### src/rtl/uart_byte_tx.sv
// uart_byte_tx: UART transmitter for the board-to-host serial link.
// Takes one word per valid/ready handshake and shifts it out on tx as
// start bit, data LSB first, optional parity, then one or two stop bits.
// tx comes straight from a flop, so the line only changes on clk edges.

module uart_byte_tx #(
  parameter int CLK_HZ    = 50_000_000,
  parameter int BAUD      = 115200,
  parameter int DATA_BITS = 8,
  parameter int PARITY    = 0,   // 0 = none, 1 = odd, 2 = even
  parameter int STOP_BITS = 1
) (
  input  logic                 clk,
  input  logic                 reset,
  input  logic [DATA_BITS-1:0] data,
  input  logic                 valid,
  output logic                 ready,
  output logic                 busy,
  output logic                 tx
);

  // Clocks per bit, rounded to the nearest integer.
  localparam int DIV = (CLK_HZ + BAUD / 2) / BAUD;
  localparam int BW  = (DIV > 1) ? $clog2(DIV) : 1;
  localparam int CW  = $clog2(DATA_BITS + 1);

  localparam logic [BW-1:0] DIV_LAST  = BW'(DIV - 1);
  localparam logic [CW-1:0] BIT_LAST  = CW'(DATA_BITS - 1);
  localparam logic [CW-1:0] STOP_LAST = CW'(STOP_BITS - 1);

  // Reject parameter sets the datapath cannot honour.
  if (DIV < 2) begin : g_bad_div
    $error("uart_byte_tx: DIV must be at least 2");
  end
  if (DATA_BITS < 5 || DATA_BITS > 9) begin : g_bad_data_bits
    $error("uart_byte_tx: DATA_BITS must be 5..9");
  end
  if (PARITY < 0 || PARITY > 2) begin : g_bad_parity
    $error("uart_byte_tx: PARITY must be 0, 1 or 2");
  end
  if (STOP_BITS != 1 && STOP_BITS != 2) begin : g_bad_stop_bits
    $error("uart_byte_tx: STOP_BITS must be 1 or 2");
  end

  typedef enum logic [2:0] {
    S_IDLE,
    S_START,
    S_DATA,
    S_PARITY,
    S_STOP
  } state_e;

  state_e                 state_q;
  logic   [BW-1:0]        baud_q;
  logic   [CW-1:0]        bit_q;    // data bit index, reused as stop bit index
  logic   [DATA_BITS-1:0] shift_q;
  logic                   parity_q;
  logic                   tx_q;
  logic                   ready_q;

  logic                   parity_d;
  logic                   baud_wrap;

  // Parity of the incoming word, latched only on the accept edge.
  assign parity_d  = (PARITY == 1) ? ~^data : ^data;
  // Last clock of the current bit period.
  assign baud_wrap = (baud_q == DIV_LAST);

  // Frame sequencer: handshake, bit timing and the registered line level.
  // NOTE: every flop here, including the shift register, is updated with
  // non-blocking assignments and cleared by reset so an aborted frame
  // leaves no stale word or half-finished count behind.
  always_ff @(posedge clk or posedge reset) begin
    if (reset) begin
      state_q  <= S_IDLE;
      baud_q   <= '0;
      bit_q    <= '0;
      shift_q  <= '0;
      parity_q <= 1'b0;
      tx_q     <= 1'b1;
      ready_q  <= 1'b1;
    end else begin
      case (state_q)
        S_IDLE: begin
          if (valid && ready_q) begin
            shift_q  <= data;
            parity_q <= parity_d;
            baud_q   <= '0;
            bit_q    <= '0;
            tx_q     <= 1'b0;
            ready_q  <= 1'b0;
            state_q  <= S_START;
          end
        end

        S_START: begin
          if (baud_wrap) begin
            baud_q  <= '0;
            tx_q    <= shift_q[0];
            state_q <= S_DATA;
          end else begin
            baud_q <= baud_q + BW'(1);
          end
        end

        S_DATA: begin
          if (baud_wrap) begin
            baud_q <= '0;
            if (bit_q == BIT_LAST) begin
              bit_q <= '0;
              if (PARITY != 0) begin
                tx_q    <= parity_q;
                state_q <= S_PARITY;
              end else begin
                tx_q    <= 1'b1;
                state_q <= S_STOP;
              end
            end else begin
              bit_q   <= bit_q + CW'(1);
              shift_q <= shift_q >> 1;
              tx_q    <= shift_q[1];
            end
          end else begin
            baud_q <= baud_q + BW'(1);
          end
        end

        S_PARITY: begin
          if (baud_wrap) begin
            baud_q  <= '0;
            tx_q    <= 1'b1;
            state_q <= S_STOP;
          end else begin
            baud_q <= baud_q + BW'(1);
          end
        end

        S_STOP: begin
          if (baud_wrap) begin
            baud_q <= '0;
            if (bit_q == STOP_LAST) begin
              bit_q   <= '0;
              ready_q <= 1'b1;
              state_q <= S_IDLE;
            end else begin
              bit_q <= bit_q + CW'(1);
            end
          end else begin
            baud_q <= baud_q + BW'(1);
          end
        end

        default: begin
          baud_q  <= '0;
          bit_q   <= '0;
          tx_q    <= 1'b1;
          ready_q <= 1'b1;
          state_q <= S_IDLE;
        end
      endcase
    end
  end

  assign tx    = tx_q;
  assign ready = ready_q;
  assign busy  = ~ready_q;

endmodule

### config.mk
export PLATFORM = asap7
export DESIGN_NAME = uart_byte_tx
export DESIGN_NICKNAME = d
export VERILOG_FILES = /design/src/rtl/uart_byte_tx.sv
export SDC_FILE = /design/constraint.sdc
export NUM_CORES = 1
export LEC_CHECK = 0
export BUFFER_PORTS_ARGS = -buffer_cell BUFx2_ASAP7_75t_R
export CAP_MARGIN = 0
export CELL_PAD_IN_SITES_DETAIL_PLACEMENT = 1
export CELL_PAD_IN_SITES_GLOBAL_PLACEMENT = 2
export CORE_MARGIN = 1
export CORE_UTILIZATION = 40
export CORNER = BC
export CTS_BUF_LIST = BUFx4_ASAP7_75t_R BUFx8_ASAP7_75t_R BUFx16f_ASAP7_75t_R
export CTS_CLUSTER_DIAMETER = 40
export DETAILED_ROUTE_END_ITERATION = 16
export MAX_ROUTING_LAYER = M5
export PLACE_DENSITY = 0.81
export RECOVER_POWER = 100
export SYNTH_ARGS = -nofsm -noshare
export SYNTH_HDL_FRONTEND = slang
export SYNTH_SLANG_ARGS = --single-unit
### constraint.sdc
# times in ps, capacitances in fF
create_clock -name clk -period 260 [get_ports clk]
set_clock_uncertainty 15 [all_clocks]
set_input_delay 0 -clock clk [delete_from_list [all_inputs] [get_ports clk]]
set_output_delay 0 -clock clk [all_outputs]
set_load 2 [all_outputs]
# ---- Word-level counts from Yosys, hierarchy flattened
# Cells that the tools add are included.
# Widths: inputs -> output; s select.
dict set report totals {
  reg_bits 26
  in_bits 11
}
dict set report op_classes {
  addsub 2
  eq_ne 14
  muxes 30
  bitwise_logic 4
  reduce_logical 12
}
# cell count
set ops {}
lappend ops {{$mux 8} 3}
lappend ops {{$mux 3} 7}
lappend ops {{$mux 4} 5}
lappend ops {{$mux 9} 2}
lappend ops {{$pmux 9 s2} 1}
lappend ops {{$ne 2x2->1 const B} 8}
lappend ops {{$pmux 4 s4} 1}
lappend ops {{$pmux 8 s2} 1}
lappend ops {{$pmux 3 s5} 1}
lappend ops {{$reduce_and 4->1} 3}
lappend ops {{$add 9x1->9 const B} 1}
lappend ops {{$eq 9x9->1 const B} 1}
lappend ops {{$mux 1} 7}
lappend ops {{$reduce_and 7->1} 1}
lappend ops {{$eq 3x2->1 const B} 2}
lappend ops {{$pmux 1 s5} 1}
lappend ops {{$reduce_and 5->1} 1}
lappend ops {{$add 4x1->4 const B} 1}
lappend ops {{$eq 4x3->1 const B} 1}
lappend ops {{$logic_not 4->1} 1}
lappend ops {{$not 1->1} 4}
lappend ops {{$reduce_or 4->1} 1}
lappend ops {{$eq 3x1->1 const B} 1}
lappend ops {{$eq 3x3->1 const B} 1}
lappend ops {{6 further kinds} 6}

# ---- Longest topological paths before layout
# Gate-level depths: netlist of the first run.
dict set report logic_depth {
  ltp_word 4
  ltp_mapped 7
}

# ---- Worst setup path before layout of the first run
# Ideal clock, no wire load.
dict set report synth_timing {
  kind {reg2reg}
  start {register state_q[2]}
  end {register baud_q[8]}
  t_arrival_ps 166.3
  required_time_ps 230.4
  slack_ps 64.1
  path_stages_with_launch 7
  path_cell_list {DFFASRHQNx1 -> AND3x2 -> OA21x2 -> BUFx6f -> OR5x1 -> XNOR2x1 -> AND2x4}
}
dict set report synth_between {
  elab_chain_len 3
}
# item line_no
set synth_rtl {}
lappend synth_rtl {{start: declaration} 53} ;# state_e state_q;
lappend synth_rtl {{start signal: assignment} 75} ;# state_q <= S_IDLE;
lappend synth_rtl {{start signal: assignment} 92} ;# state_q <= S_START;
lappend synth_rtl {{start signal: assignment} 100} ;# state_q <= S_DATA;
lappend synth_rtl {{$eq 3x3->1, or another cell as far along} 83} ;# case (state_q)
lappend synth_rtl {{$reduce_or 4->1 (no line)} n/a}
lappend synth_rtl {{$pmux 9 s2} 83}
lappend synth_rtl {{end signal: assignment} 102} ;# baud_q <= baud_q + BW'(1);
lappend synth_rtl {{end signal: assignment} 124} ;# baud_q <= baud_q + BW'(1);
lappend synth_rtl {{end signal: assignment} 134} ;# baud_q <= baud_q + BW'(1);
lappend synth_rtl {{end: declaration} 54} ;# logic [BW-1:0] baud_q;
# Several ways; a longest one is shown, not always the timed one.
# A chain may end at the register's enable or synchronous reset.

# ---- Worst setup path in the final report of the first run
dict set report layout_timing {
  start {register state_q[0]}
  end {register shift_q[7]}
}
dict set report layout_between {
  elab_chain_len 3
}
# item line_no
set layout_rtl {}
lappend layout_rtl {{$eq 3x2->1 or $logic_not 3->1 (tied branches)} 83}
lappend layout_rtl {{$ne 2x2->1 (no line) or $reduce_bool 2->1 (tied branches)} n/a}
lappend layout_rtl {{$reduce_and 4->1 (no line)} n/a}
lappend layout_rtl {{end signal: assignment} 86} ;# shift_q <= data;
lappend layout_rtl {{end signal: assignment} 120} ;# shift_q <= shift_q >> 1;
lappend layout_rtl {{end: declaration} 56} ;# logic [DATA_BITS-1:0] shift_q;
# Several ways; a longest one is shown, not always the timed one.

==> impl_metrics.ini, run 1 <==
[outcome]
status = finished, final reports clean

[power_and_ir_drop]
seq_power_share = 0.367
switching_power_uw = 306
p_int_uw = 448
switching_share = 0.406
peakVddDrop_mv = 4.51
powerDensity_mw_per_mm2 = 25100
comb_power_share = 0.511
finalPower_uw = 754
p_leak_uw = 0.0148
pwr-share-clk = 0.122

[final_layout]
multi_input_area_um2 = 12.3
num_antenna_cells = 0
final_layout_size_suffix_gt1_frac = 0.324
num-fill-cells = 417
area_growth_pct = 24.6
fin_cells = 306
layout_common_cells = BUFx2 (44), INVx1 (26), DFFASRHQNx1 (26), TIEHIx1 (26), AO21x1 (14)
final_area_um2 = 30.1
final-seq-area_um2 = 9.86
final_common_cell = BUFx2
layout.nets = 262

[place]
placed_area_um2 = 27.6
place_congestion = 0.628
dp_hpwl_um = 389
dpl.cell_count = 274
io_buffers = 13

[timing]
slew_headroom = 0.727
fin_crit_sh = 0.891
max_freq_mhz = 4310
setup_viol = 0
worst_pin_slew_ps = 87.3
setup-tns-final_ps = 0
hold_viol = 0
hold_ws_ps = 6.21
post-route-min-period_ps = 232
maxSlewViolCount = 0
rsz0062_at_grt = false

[global_routing]
grt_max_degree = 27
grt_pass1_wl_um = 884
grt_usage = 0.0918
grt_pass1_vias = 1878
overflow = 0

[synthesis]
synth_top_area_share = 0.408
synth-xor-area-share = 0.0205
synth-compound-area-share = 0.221
synth_warnings = 1
synth_adder_area_share = 0
syn_inst = 182
ys_seq_elements = 26
ys_types = 32
synth_top_area_cell = DFFASRHQNx1
synth_comb_area_leader = simple AND/OR/NAND/NOR gates
avgSynthCellArea_um2 = 0.133
seq_area_frac_synth = 0.408
synth_area_leaders = DFFASRHQNx1 (41%), AO21x1 (5.1%), AND3x1 (4.7%), INVx1 (4.7%), AOI21x1 (4.4%)
synthSimpleGateAreaFrac = 0.267
syn_area_um2 = 24.1

[routing]
ant_nets = 0
routed_wl_um = 529
drc = 0
drt_first_pass_iters = 3
routedWlPerCell_um = 1.73
vias = 1912
viasPerCell = 6.25
drt_iter0_markers = 63

[clocking]
cts.path.max_buffers = 2
numCtsBuffers = 3
cts_tree = built
cts_sinks = 26
htreeDepth = 1
clkTransAtPathRegs_ps = 21
clk_latency_ps = 42
cts_resized = 0
postCtsSetupRepairBufs = 0
cts_root_buffer = BUFx4

[min_path]
hold_path_class = primary input to flop
min_from = data[3]

[worst_setup_path]
startpoint_type = flop
cp.required_ps = 276
startpoint = state_q[0]$_DFFE_PP0P_
r2r-start = state_q[0]$_DFFE_PP0P_
path_class = flop to flop
worstPathCellList = BUFx2 -> INVx1 -> OR3x1 -> BUFx2 -> AND4x1 -> BUFx2 -> AO21x1 -> BUFx2
end_kind = flop
slowest_stage = DFFASRHQNx1
cpMostUsedCell = BUFx2
crit_family = buffers and inverters
cp.arrival_ps = 247
worst-path-max-fanout = 13
max_stage_delay_ps = 48
critPathBufInv = 5

[floorplan]
die_h_um = 9.77
die_w_um = 9.77
num_rows = 28
core_um2 = 58.4
dieArea_um2 = 95.4
pin_count = 14
initial_core_util = 0.413

[job]
drv_cap = 0
[power groups by stage]
stage	clock [uW]	sequential, uW	combinational, uW
floorplan	0	269	343
global placement	0	279	366
detailed placement	0	280	370
CTS	93.7	276	387
global route	97.1	281	404
finish	92.3	277	385
[flip-flops by register name (all words and copies together), names as in the netlist]
register,cells
state_q,3
bit_q,4
tx,1
ready,1
baud_q,9
shift_q,8
[through the flow]
| stage | utilization | setup slack, ps |
|---|---|---|
| after floorplan | - | 64.1 |
| after global placement | 0.473 | 54.2 |
| after detailed placement | 0.473 | 53.2 |
| after CTS | 0.516 | 37.6 |
| after global routing | 0.515 | 24.0 |
| final | 0.515 | 28.2 |
[logic make-up after synthesis]
group,count (synthesis)
AOI/OAI and AO/OA,48
and+or+nand+nor,69
DFF,26
other,1
buffers and inverters,35
xor gates and xnor gates,3
[cell type report]
class / instances / share of cell area
multi-input cells: 120 / 0.408
well taps: 56 / 0.0543
flip-flops and latches: 26 / 0.328
tie cells: 26 / 0.0378
clock buffers: 4 / 0.0160
repair buffers: 48 / 0.118
inverters: 26 / 0.0378
[routing by layer]
metal / wire length [um] / global-route usage
M6: 0 / -
M2: 211 / 0.152
M7: 0 / -
M3: 282 / 0.154
M5: 10 / 0.0198
M4: 25 / 0.0135
[worst paths after layout]
check	cells past startpoint	to	slack, ps
min in group asynchronous	7	shift_q[7]$_DFFE_PP0P_	19
setup reg to reg	8	shift_q[7]$_DFFE_PP0P_	28
setup / recovery	8	shift_q[7]$_DFFE_PP0P_	28
hold reg to reg	1	shift_q[4]$_DFFE_PP0P_	25
max in group asynchronous	8	shift_q[6]$_DFFE_PP0P_	162
hold / removal	7	shift_q[3]$_DFFE_PP0P_	6
[cells in the mapped netlist]
library cell	instances
OR2x2	4
BUFx6f	2
OA211x2	2
NAND2x1	11
AO221x1	3
AND4x1	9
AND3x1	13
AO22x1	1
DFFASRHQNx1	26
BUFx3	2
AND2x4	1
OR4x1	4
AO31x2	1
OA21x2	10
INVx1	26
AO32x1	3
NOR2x1	8
XNOR2x1	1
XNOR2x2	1
AOI21x1	9
AND3x2	1
BUFx2	5
OR5x1	2
OR3x1	7
XOR2x2	1
NAND2x2	1
AND2x2	7
AOI211x1	1
AO21x1	14
TIEHIx1	1
OAI21x1	4
AND5x1	1
[worst min-delay path, delay by kind of cell]
kind	cells	cell delay [ps]
AOI/OAI and AO/OA	2	18
buffers and inverters	4	39
and+or+nand+nor	1	18
[timing repair]
item                                   CTS  global route
hold buffers                            28             0
endpoints found under the hold margin   41             0
setup endpoints to repair                0             0
Note: power is estimated with default switching activity, not from simulation.
==> inputs of run 2 (changes only) <==
--- a/config.mk
+++ b/config.mk
@@ -5,7 +5,7 @@
 export SDC_FILE = /design/constraint.sdc
 export NUM_CORES = 1
 export LEC_CHECK = 0
-export BUFFER_PORTS_ARGS = -buffer_cell BUFx2_ASAP7_75t_R
+export BUFFER_PORTS_ARGS = -buffer_cell BUFx3_ASAP7_75t_R
 export CAP_MARGIN = 0
 export CELL_PAD_IN_SITES_DETAIL_PLACEMENT = 1
 export CELL_PAD_IN_SITES_GLOBAL_PLACEMENT = 2
==> run 2 against run 1 <==
Effect of this change: maximum frequency down 3.4%; combinational power is 1% higher; register-to-register slack worse by 8 ps; hold slack got worse by 0.97 ps; clock-buffer cell count unchanged; worst setup slack lost 8.1 ps; power is 0.82% higher; global-route usage is 0.49 points higher; largest power group unchanged; highest routed layer unchanged.
==> impl_metrics.ini, run 2 (synthesis gave the netlist of run 1 again) <==
[place]
dp_hpwl_um = 401
place_congestion = 0.633
io_buffers = 13

[timing]
maxSlewViolCount = 0
setup-tns-final_ps = 0
slew_headroom = 0.819
worst_pin_slew_ps = 57.8
fin_crit_sh = 0.923
setup_viol = 0
hold_viol = 0
post-route-min-period_ps = 240
hold_ws_ps = 5.23
rsz0062_at_grt = false
max_freq_mhz = 4170

[final_layout]
top_regs = baud_q: 9 flops, shift_q: 8 flops, bit_q: 4 flops
num_antenna_cells = 0
largest_reg_flops = 9
final_common_cell = BUFx2
final_layout_size_suffix_gt1_frac = 0.323
layout.nets = 263
regMostFlops = baud_q
layout_common_cells = BUFx2 (36), INVx1 (26), DFFASRHQNx1 (26), TIEHIx1 (26), AO21x1 (14)
area_growth_pct = 25.2

[power_and_ir_drop]
seq_power_share = 0.368
switching_share = 0.406
switching_power_uw = 308
powerDensity_mw_per_mm2 = 25200
p_leak_uw = 0.0149
comb_power_share = 0.511
p_int_uw = 452
pwr-share-clk = 0.121
peakVddDrop_mv = 3.98

[worst_setup_path]
worstSetupPathDepth = 6
reg2reg_depth = 6
crit_family = simple AND/OR/NAND/NOR gates
startpoint_type = flop
worst-path-max-fanout = 9
cp.required_ps = 274
cp.arrival_ps = 254
slowest_stage = DFFASRHQNx1
path_class = flop to flop
end_kind = flop
worstPathCellList = AND3x2 -> OAI21x1 -> AND3x1 -> NAND2x1 -> AO21x1 -> BUFx2
critPathBufInv = 1
max_stage_delay_ps = 62

[routing]
ant_nets = 0
drt_first_pass_iters = 2
vias = 1940
viasPerCell = 6.32
routed_wl_um = 552
dr_wl_m3_um = 299
drc = 0
routedWlPerCell_um = 1.80
m2_length_um = 209
wl_m4_um = 34
drt_iter0_markers = 17

[job]
drv_cap = 0

[floorplan]
die_h_um = 9.77
pin_count = 14
dieArea_um2 = 95.4
core_um2 = 58.4
num_rows = 28
die_w_um = 9.77
initial_core_util = 0.413

[global_routing]
grt_max_degree = 18
grt_usage = 0.0967
overflow = 0
grt_pass1_wl_um = 921
grt_pass1_vias = 1928

[clocking]
postCtsSetupRepairBufs = 0
htreeDepth = 1
cts_tree = built
cts.path.max_buffers = 2
cts_root_buffer = BUFx4
clk_latency_ps = 42
numCtsBuffers = 3
clkTransAtPathRegs_ps = 21
cts_sinks = 26

[min_path]
hold_depth = 7
hold_path_class = primary input to flop

[outcome]
status = finished, final reports clean
==> run 2: worst paths after layout <==
kind | from | to | slack, ps
max in group asynchronous | reset | bit_q[3]$_DFFE_PP0P_ | 166
worst min register to register | shift_q[3]$_DFFE_PP0P_ | shift_q[3]$_DFFE_PP0P_ | 25
worst max-delay path | state_q[2]$_DFFE_PP0P_ | shift_q[7]$_DFFE_PP0P_ | 20
worst max register to register | state_q[2]$_DFFE_PP0P_ | shift_q[7]$_DFFE_PP0P_ | 20
worst min-delay path | valid | baud_q[0]$_DFFE_PP0P_ | 5
min in group asynchronous | reset | tx$_DFFE_PP1P_ | 14
==> run 2: tightest hold or removal path, cell delays in order <==
cell and delay (ps):
BUFx2 10, BUFx3 11, BUFx2 11, INVx1 7, OAI21x1 13, AND2x2 16, AOI21x1 6
==> run 2: cell type report <==
class	count	area, um^2
multi-input cells	120	12.2
repair buffers	49	3.76
inverters	26	1.14
clock buffers	4	0.481
flip-flops and latches	26	9.86
well taps	56	1.63
tie cells	26	1.14
fillers	437	28.2
==> run 2: what timing repair did <==
item,4_1_cts,5_1_grt
hold endpoints to repair,34,0
gates resized for setup,0,0
hold buffers,29,0
==> run 2: stage by stage <==
stage	std cells	util	power, uW	cell area (um^2)	worst slack [ps]
final	307	0.517	760	30.2	20.1
after detailed placement	274	0.476	661	27.8	42.8
after floorplan	207	-	612	25.2	64.1
after global placement	274	0.476	653	27.8	50.0
after global routing	307	0.517	786	30.2	13.4
after CTS	307	0.520	766	30.4	32.9
==> run 2: metal layers <==
layer,GRT usage,share of wire,vias up
M7,-,0,-
M6,-,0,0
M5,0.0185,0.016,0
M4,0.0131,0.062,10
M3,0.168,0.54,88
M2,0.157,0.38,1101
M1,-,-,741
==> run 2: power by group through the flow <==
| stage | clock network, uW | registers (uW) | logic [uW] |
|---|---|---|---|
| 3_5_place_dp | 0 | 284 | 377 |
| 4_1_cts | 92.7 | 279 | 394 |
| 3_3_place_gp | 0 | 282 | 371 |
| 2_1_floorplan | 0 | 269 | 343 |
| 5_1_grt | 96.7 | 284 | 406 |
| 6_report | 92.0 | 280 | 389 |
